`src/rtl/branch_ctrl.sv`:
```
// ID-stage branch resolution controller: stalls until the operands are ready, evaluates the
// branch condition, issues a one-cycle redirect on taken branches and keeps saturating counters.
module branch_ctrl #(
  parameter int unsigned CNT_W    = 16,
  parameter int unsigned WAIT_MAX = 8
) (
  input  logic             clk,
  input  logic             reset,
  input  logic             br_valid,
  input  logic [2:0]       br_op,
  input  logic [31:0]      rs_val,
  input  logic [31:0]      rt_val,
  input  logic             rs_rdy,
  input  logic             rt_rdy,
  input  logic [31:0]      br_target,
  output logic             stall,
  output logic             redirect,
  output logic [31:0]      redirect_pc,
  output logic             busy,
  output logic             wait_err,
  output logic [CNT_W-1:0] br_cnt,
  output logic [CNT_W-1:0] taken_cnt
);

  localparam int unsigned WC_W = $clog2(WAIT_MAX + 1);
  localparam logic [WC_W-1:0] WAIT_LIM = WC_W'(WAIT_MAX);

  localparam logic [2:0] OP_BEQ  = 3'd1;
  localparam logic [2:0] OP_BNE  = 3'd2;
  localparam logic [2:0] OP_BLEZ = 3'd3;
  localparam logic [2:0] OP_BGTZ = 3'd4;
  localparam logic [2:0] OP_BLTZ = 3'd5;
  localparam logic [2:0] OP_BGEZ = 3'd6;

  typedef enum logic [1:0] {
    S_IDLE,
    S_WAIT,
    S_REDIR
  } state_t;

  state_t state, state_nxt;

  logic [WC_W-1:0] wait_cnt, wait_nxt;
  logic            active, ready, taken, resolve, stall_raw;
  logic            rs_neg, rs_zero;

  assign active  = br_valid && (br_op != 3'd0) && (br_op != 3'd7);
  assign ready   = ((br_op == OP_BEQ) || (br_op == OP_BNE)) ? (rs_rdy && rt_rdy) : rs_rdy;
  assign rs_neg  = rs_val[31];
  assign rs_zero = (rs_val == '0);

  always_comb begin
    taken = 1'b0;
    case (br_op)
      OP_BEQ:  taken = (rs_val == rt_val);
      OP_BNE:  taken = (rs_val != rt_val);
      OP_BLEZ: taken = rs_neg || rs_zero;
      OP_BGTZ: taken = !rs_neg && !rs_zero;
      OP_BLTZ: taken = rs_neg;
      OP_BGEZ: taken = !rs_neg;
      default: taken = 1'b0;
    endcase
  end

  always_comb begin
    state_nxt = state;
    wait_nxt  = wait_cnt;
    stall_raw = 1'b0;
    resolve   = 1'b0;
    case (state)
      S_IDLE: begin
        if (active) begin
          if (ready) begin
            resolve = 1'b1;
          end else begin
            stall_raw = 1'b1;
            state_nxt = S_WAIT;
            wait_nxt  = WC_W'(1);
          end
        end
      end
      S_WAIT: begin
        if (!active) begin
          state_nxt = S_IDLE;
          wait_nxt  = '0;
        end else if (ready) begin
          resolve  = 1'b1;
          wait_nxt = '0;
        end else begin
          stall_raw = 1'b1;
          wait_nxt  = (wait_cnt >= WAIT_LIM) ? WAIT_LIM : wait_cnt + 1'b1;
        end
      end
      S_REDIR: begin
        state_nxt = S_IDLE;
      end
      default: begin
        state_nxt = S_IDLE;
        wait_nxt  = '0;
      end
    endcase
    if (resolve) begin
      state_nxt = taken ? S_REDIR : S_IDLE;
    end
  end

  // Reset forces stall low at once so the front end is released during an abort.
  assign stall = stall_raw && !reset;
  assign busy  = (state != S_IDLE);

  always_ff @(posedge clk or posedge reset) begin
    if (reset) begin
      state       <= S_IDLE;
      wait_cnt    <= '0;
      wait_err    <= 1'b0;
      redirect    <= 1'b0;
      redirect_pc <= '0;
      br_cnt      <= '0;
      taken_cnt   <= '0;
    end else begin
      state    <= state_nxt;
      wait_cnt <= wait_nxt;
      redirect <= (state_nxt == S_REDIR);
      if (stall_raw && (wait_nxt == WAIT_LIM)) begin
        wait_err <= 1'b1;
      end
      if (resolve) begin
        if (br_cnt != '1) begin
          br_cnt <= br_cnt + 1'b1;
        end
        if (taken) begin
          redirect_pc <= br_target;
          if (taken_cnt != '1) begin
            taken_cnt <= taken_cnt + 1'b1;
          end
        end
      end
    end
  end

endmodule

```
`config.mk`:
```
export PLATFORM = asap7
export DESIGN_NAME = branch_ctrl
export DESIGN_NICKNAME = d
export VERILOG_FILES = /design/src/rtl/branch_ctrl.sv
export SDC_FILE = /design/constraint.sdc
export NUM_CORES = 1
export LEC_CHECK = 0
export ABC_AREA = 1
export BUFFER_PORTS_ARGS = -buffer_cell BUFx2_ASAP7_75t_R
export CORE_MARGIN = 0.5
export CORE_UTILIZATION = 30
export CORNER = TC
export DETAILED_ROUTE_END_ITERATION = 7
export PLACE_DENSITY = 0.59
export SETUP_SLACK_MARGIN = 2.0
export SYNTH_ARGS = -nofsm -noshare
export SYNTH_HDL_FRONTEND = slang
export SYNTH_SLANG_ARGS = --single-unit
```
`constraint.sdc`:
```
# times in ps, capacitances in fF
create_clock -name clk -period 440 [get_ports clk]
set_input_delay 44 -clock clk [delete_from_list [all_inputs] [get_ports clk]]
set_output_delay 44 -clock clk [all_outputs]
set_load 0.5 [all_outputs]
```
==> Word level (Yosys, flattened, before mapping) <==
Index checks and enable logic that the tools add are counted.
{ "op_classes": {"addsub": 3, "multipliers": 0, "div": 0, "n_lt_le_gt_ge": 1, "eq_ne": 15, "n_shift": 0, "mux": 20, "bitwise": 0, "reduce_logical": 19} }
{ "op_table": {"columns": ["op", "count"], "rows": [
  ["adder 16 x 1 -> 16 bit (second input constant)", 2],
  ["== test 32 bit", 1],
  ["zero test 32 bit", 1],
  ["!= test 16 bit (second input constant)", 2],
  ["!= test 32 bit", 1],
  ["2-to-1 mux 4 bit", 5],
  ["case mux 4 bit (3 select lines)", 1],
  ["2-to-1 mux 2 bit", 5],
  ["== test 3 bit (second input constant)", 3],
  ["2-to-1 mux 1 bit", 7],
  ["== test 3 x 2 -> 1 bit (second input constant)", 2],
  ["logical AND 1 bit", 6],
  ["case mux 1 bit (6 select lines)", 1],
  ["adder 4 x 1 -> 4 bit (second input constant)", 1],
  ["== test 2 bit (second input constant)", 2],
  ["== test 4 bit (second input constant)", 1],
  ["greater-or-equal comparator 4 bit (second input constant)", 1],
  ["case mux 2 bit (2 select lines)", 1],
  ["AND reduction 2 bit", 2],
  ["== test 3 x 1 -> 1 bit (second input constant)", 1],
  ["zero test 1 bit", 3],
  ["!= test 3 bit (second input constant)", 1],
  ["AND reduction 3 bit", 1],
  ["nonzero test 3 bit", 1],
  ["5 further kinds", 6]
]} }
{ "word_totals": {"regBits": 72, "latchBits": 0, "ramBits": 0, "romBits": 0, "out_inout_bits": 68, "wordCells": 65, "n_memories": 0} }

==> Depth between registers and ports, before layout <==
Gate-level depths: netlist of run 1.
{ "depth": {"ltp_word": 8, "ltp_mapped": 13, "ltp_nobuf": 12} }

==> Worst setup path before layout of run 1 <==
OpenSTA, ideal clock, no wires.
{ "synth_timing": {"kind": "input-to-output", "start": "input port reset", "end": "output port stall", "arrival_time_ps": 309.9, "required_time_ps": 396.0, "setup_slack_ps": 86.1, "cell_stages": 2, "n_path_buf": 0, "path_cell_list": "INVx1 -> AND3x1"} }
{ "synth_between": {"elab_chain_len": 2} }
{ "synth_rtl": {"columns": ["item", "line", "source"], "rows": [
  ["start: declaration", "8", "input logic reset,"],
  ["zero test 1 bit (no source line)", null, null],
  ["logical AND 1 bit", "108", "assign stall = stall_raw && !reset;"],
  ["end: declaration", "16", "output logic stall,"]
]} }
Every way passes these cells.

==> Worst setup path after layout of run 1 <==
{ "layout_timing": {"start": "register taken_cnt[0]", "end": "register taken_cnt[12]"} }
{ "layout_between": {"elab_chain_len": 2, "word_cells_on_any_way": 3} }
{ "layout_rtl": {"columns": ["item", "line", "source"], "rows": [
  ["start: declaration", "22", "output logic [CNT_W-1:0] taken_cnt"],
  ["start signal: assignment", "134", "taken_cnt <= taken_cnt + 1'b1;"],
  ["parallel branches: the longest is 2 deep, another holds adder 16 x 1 -> 16 bit", null, null]
]} }
Parallel ways; which one is timed is not known.
A chain may end at the register's enable or synchronous reset.

==> impl_metrics.csv, run 1 <==
group,metric,value,unit
grt,gr-total-overflow,0,
floorplan,die_height,17.2,um
detailed_routing,vias_per_cell,5.65,
layout,mostFrequentLayoutCell,"BUFx2",
synthesis,synth.cell_area,78.5,um^2
detailed_routing,remaining_drc_errors,0,
cts,clock-sinks,71,
cts,clkLatencyLatePin,65,ps
synthesis,ys_seq_area_frac,0.343,
layout,layout.nets,947,
detailed_routing,dr.pass1.iters,4,
hold_path,hold_path.startpoint,"br_target[30]",
power,p_int,0.406,mW
sta,rsz0062_at_grt,"no",
cts,cts_buffers,9,
hold_path,min_path_cells,4,
power,p_comb_frac,0.388,
hold_path,hold_end,"redirect_pc[30]",
place,numPortBuffers,171,
power,peakVddDrop,2.79,mV
grt,grt_pass1_vias,5135,
floorplan,dieWidth,17.2,um
sta,final-setup-viol-count,0,
layout,drive_gt1_frac,0.403,
sta,slew_headroom,0.523,
floorplan,core,256,um^2
synthesis,synthCells,569,
power,p_leak,71.0,nW
power,switching_power,0.225,mW
detailed_routing,dr.first_iter.drc_count,79,
power,p_sw_frac,0.356,
critical_path,worstPathRequired,500,ps
floorplan,ios,172,
place,dpl_cell_area,96.1,um^2
synthesis,synth.avg_cell_area,0.138,um^2
synthesis,ys_ff_latch,71,
cts,cts-root-buf,"BUFx4",
floorplan,initial_core_util,0.306,
sta,finalSetupTns,0,ps
grt,grt_max_degree,48,
critical_path,r2r_cells,9,
critical_path,critPathLaunchType,"flop",
sta,fmax,2670,MHz
floorplan,num_rows,59,
sta,min_period,375,ps
critical_path,critPathKind,"flop to flop",
layout,mostFrequentLayoutCells,"204 x BUFx2, 102 x NAND2x1, 79 x INVx1",
power,seqPwrFrac,0.408,
cts,clkTransAtPathRegs,26,ps
cts,htreeDepth,3,
grt,grt_usage,0.0640,
floorplan,dieArea,295,um^2
detailed_routing,wl_per_cell,1.56,um
power,clockPowerShare,0.204,
sta,maxSlewViolCount,0,
place,hpwlAfterDp,1230,um
synthesis,synth_async_sr_flop_share,1.00,
critical_path,arrival,435,ps
layout,postLayoutCellArea,100,um^2
cts,cts_tree,"done",
sta,fin_worst_skew,4.23,ps
cts,cts_resized,0,
layout,area_growth,27.6,%
critical_path,worstSetupEndpointType,"flop",
sta,final-hold-violation-count,0,
sta,timing.final.crit_share,0.852,
grt,grt_pass1_wl,2480,um
flow_run,maxCapViolCount,0,
hold_path,hp-class,"input pin to flop",
outcome,status,"complete, no violations",
sta,tightestPinTransition,153,ps
detailed_routing,vias,5456,
synthesis,synthFlopType,"DFFASRHQNx1",
synthesis,yosys.cell_types.count,37,
critical_path,r2r_slack,65,ps
layout,diodes,0,
layout,fill_cells,1338,
power,p_per_area,6300,nW/um^2
place,gp_congestion,0.536,
cts,clk_path_buf_depth,2,
detailed_routing,wirelength,1510,um
synthesis,ys_warn_count,1,
critical_path,path_max_fanout,13,
critical_path,worstReg2RegStart,"taken_cnt[0]",
detailed_routing,route.antenna.remaining_nets,0,
critical_path,r2r-end,"taken_cnt[12]",
worst max-delay path, stage by stage (launching register included):
cell	delay, ps
DFFASRHQNx1	75
NOR2x1	26
NAND2x1	26
NOR2x1	27
NAND3x1	38
NOR3x2	32
NAND3x2	56
INVx3	45
OAI21x1	25
NAND2x1	11
power groups by stage:
stage | Sequential, mW | Combinational (mW) | Clock, mW
detailed placement | 0.263 | 0.243 | 0
finish | 0.258 | 0.245 | 0.128
floorplan | 0.258 | 0.161 | 0
global route | 0.261 | 0.260 | 0.138
global placement | 0.262 | 0.241 | 0
CTS | 0.258 | 0.248 | 0.132
layout make-up:
type / instances / area [um^2] / area share
clock buffers: 10 / 1.12 / 0.0112
clock inverters: 6 / 0.525 / 0.00524
inverters: 87 / 3.99 / 0.0399
multi-input cells: 393 / 45.6 / 0.455
flip-flops and latches: 71 / 26.9 / 0.269
well taps: 118 / 3.44 / 0.0344
tie cells: 71 / 3.11 / 0.0310
repair buffers: 210 / 15.5 / 0.154
cell usage after synthesis (all sizes together), types with 2 or more instances:
cell	number	area [um^2]
XNOR2	33	5.29
AO21	9	0.787
DFFASRHQN	71	26.9
AO22	2	0.262
NAND2	103	9.07
INV	87	3.98
BUF	17	1.98
AOI21	8	0.933
AND2	7	0.671
AND3	13	1.28
OR3	3	0.262
OAI21	62	7.23
NOR2	65	5.69
NOR3	2	0.452
NAND3	20	3.47
AOI211	2	0.350
XOR2	56	8.98
OA21	3	0.306
what timing repair did:
item                      CTS  global route
hold buffers               33             0
hold endpoints to repair   33             0
setup buffers               0             0
worst max path at each step:
| stage | slack, ps | end | from | depth (start not counted) |
|---|---|---|---|---|
| floorplan | 86 | stall | reset | 2 |
| global placement | 72 | redirect_pc[6] | rs_val[19] | 13 |
| detailed placement | 70 | taken_cnt[8] | taken_cnt[0] | 9 |
| CTS | 66 | taken_cnt[8] | taken_cnt[0] | 9 |
| global route | 49 | taken_cnt[8] | taken_cnt[0] | 9 |
| finish | 65 | taken_cnt[12] | taken_cnt[0] | 9 |
flip-flops by register name, summed over array words and instances (netlist names):
signal / flops
br_cnt: 16
redirect: 1
redirect_pc: 32
state: 1
taken_cnt: 16
wait_cnt: 4
wait_err: 1
cell families after synthesis:
logic type | synth area share
other | 0.000557
buffers and inverters | 0.0759
flip-flops | 0.343
AO/OA/AOI/OAI | 0.129
AND/OR/NAND/NOR | 0.270
XOR/XNOR | 0.182
stage by stage:
| stage | util | hold slack, ps | worst slack, ps | total power, mW | std cells |
|---|---|---|---|---|---|
| after floorplan | - | 51.1 | 86.1 | 0.420 | 639 |
| after global placement | 0.375 | 56.2 | 72.2 | 0.504 | 917 |
| after detailed placement | 0.375 | 56.5 | 69.7 | 0.506 | 917 |
| after CTS | 0.391 | 10.3 | 66.1 | 0.638 | 966 |
| after global routing | 0.391 | 8.95 | 49.0 | 0.659 | 966 |
| final | 0.391 | 13.0 | 64.9 | 0.631 | 966 |
layer usage:
layer	share of wire	GRT usage	vias up	routed length, um
M1	-	-	2219	-
M2	0.42	0.154	2874	630
M3	0.43	0.111	301	646
M4	0.12	0.0339	62	178
M5	0.034	0.0195	0	52
M6	0	0	0	0
M7	0	0	-	0
Note: power is estimated with default switching activity, not from simulation.
==> inputs of run 2 (changes only) <==
- REMOVE_ABC_BUFFERS: unset -> 1
- SETUP_SLACK_MARGIN: 2.0 -> 50.0
==> impl_metrics.csv, run 2 (synthesis results as in run 1) <==
group,metric,value,unit
power,p_total,0.641,mW
floorplan,dieWidth,17.2,um
critical_path,arrival,426,ps
grt,grt_usage,0.0629,
detailed_routing,vias,5464,
detailed_routing,vias_per_cell,5.62,
sta,fin_worst_skew,5.04,ps
detailed_routing,wl_per_cell,1.55,um
critical_path,path_delay_family,"simple AND/OR/NAND/NOR gates",
critical_path,cp_cell_sequence,"NAND3x1 -> NOR2x1 -> INVx1 -> AOI21x1 -> BUFx10 -> NAND2x1 -> OAI21x1",
cts,cts_buffers,9,
critical_path,path_max_fanout,77,
layout,area_growth,29.1,%
grt,grt_pass1_vias,5229,
cts,cts-root-buf,"BUFx4",
critical_path,critPathKind,"flop to flop",
place,dp.cells,915,
grt,gr-total-overflow,0,
cts,clock-sinks,71,
detailed_routing,wirelength,1510,um
sta,finalSetupTns,0,ps
detailed_routing,dr.first_iter.drc_count,69,
place,gp_congestion,0.535,
hold_path,hp-class,"input pin to flop",
outcome,status,"complete, no violations",
cts,htreeDepth,3,
floorplan,ios,172,
place,hpwlAfterDp,1200,um
detailed_routing,dr.pass1.iters,4,
layout,multi_input_area,45.6,um^2
sta,timing.final.crit_share,0.839,
critical_path,cpPeakStageDelay,87,ps
layout,utilization,0.395,
flow_run,maxCapViolCount,0,
critical_path,worstSetupEndpointType,"flop",
detailed_routing,remaining_drc_errors,0,
sta,min_period,369,ps
sta,final-hold-violation-count,0,
cts,clk_path_buf_depth,2,
floorplan,core,256,um^2
place,numPortBuffers,171,
floorplan,dieArea,295,um^2
sta,hold_ws,14.0,ps
power,peakVddDrop,3.03,mV
layout,mostFrequentLayoutCells,"203 x BUFx2, 102 x NAND2x1, 79 x INVx1",
floorplan,die_height,17.2,um
critical_path,timing.critical_path.buf_inv,2,
cts,cts_tree,"done",
layout,stdcell_count,973,
layout,largest_register_ffs,32,
layout,biggestRegsByFlops,"redirect_pc x32, br_cnt x16, taken_cnt x16",
layout,diodes,0,
sta,maxSlewViolCount,0,
critical_path,critPathLaunchType,"flop",
grt,grt_max_degree,78,
grt,grt_pass1_wl,2480,um
sta,final-setup-viol-count,0,
layout,drive_gt1_frac,0.408,
layout,mostFrequentLayoutCell,"BUFx2",
layout,regMostFlops,"redirect_pc",
sta,slew_headroom,0.264,
detailed_routing,route.antenna.remaining_nets,0,
layout,ff_latch_area,26.9,um^2
layout,fill_cells,1279,
power,p_per_area,6320,nW/um^2
cts,clkTransAtPathRegs,27,ps
sta,rsz0062_at_grt,"no",
floorplan,initial_core_util,0.306,
layout,layout.nets,954,
power,p_leak,73.5,nW
critical_path,worstPathRequired,496,ps
critical_path,cp_slowest_cell,"DFFASRHQNx1",
sta,tightestPinTransition,236,ps
cts,clkLatencyLatePin,64,ps
floorplan,num_rows,59,
sta,fmax,2710,MHz
-- run 2: cell types whose count changed in the layout (fill, tap and decap cells not counted), sizes merged --
cell     change
BUF          +8
INV          -2
CKINVDC      +1
-- run 2: worst register-to-register path, stage delays in order, from the launching register on --
cell         delay, ps
DFFASRHQNx1         87
NAND3x1             31
NOR2x1              33
INVx1               37
AOI21x1             25
BUFx10              37
NAND2x1             97
OAI21x1             16
-- run 2: timing repair --
item,4_1_cts,5_1_grt
gates resized for setup,0,0
setup buffers,0,10
hold buffers,31,1
endpoints found under the hold margin,31,1
setup endpoints to repair,0,14
-- run 2: layout make-up --
| type | count | area share |
|---|---|---|
| Clock inverter | 5 | 0.00647 |
| Tie cell | 71 | 0.0306 |
| Clock buffer | 11 | 0.0131 |
| Multi-Input combinational cell | 393 | 0.450 |
| Tap cell | 118 | 0.0339 |
| Sequential cell | 71 | 0.266 |
| Inverter | 87 | 0.0394 |
| Timing Repair Buffer | 217 | 0.161 |
-- run 2: through the flow --
step                worst slack [ps]  cell area, um^2
finish                          70.9              101
global route                    64.3              101
CTS                             60.4              100
detailed placement              50.0             96.0
global placement                56.6             96.0
floorplan                       -206             79.6
-- run 2: path summary, 6_finish.rpt --
path	startpoint	to	slack, ps	cells after the start
max in group asynchronous	reset	br_cnt[2]	340	3
hold / removal	br_target[14]	redirect_pc[14]	14	4
min in group asynchronous	reset	redirect_pc[31]	37	3
setup / recovery	redirect	redirect_pc[30]	71	7
hold reg to reg	redirect_pc[3]	redirect_pc[3]	55	1
setup reg to reg	redirect	redirect_pc[30]	71	7
-- run 2: report_power, final --
part	total [mW]	switching (mW)	leakage, nW	internal (mW)
Combinational	0.246	0.108	59.4	0.137
Clock	0.137	0.0752	2.21	0.0617
Sequential	0.258	0.0413	11.9	0.216
-- run 2: metal layers --
layer	global-route usage	wire length, um
M3	0.110	663
M4	0.0297	176
M6	0	0
M5	0.0145	30
M7	0	0
M2	0.157	642
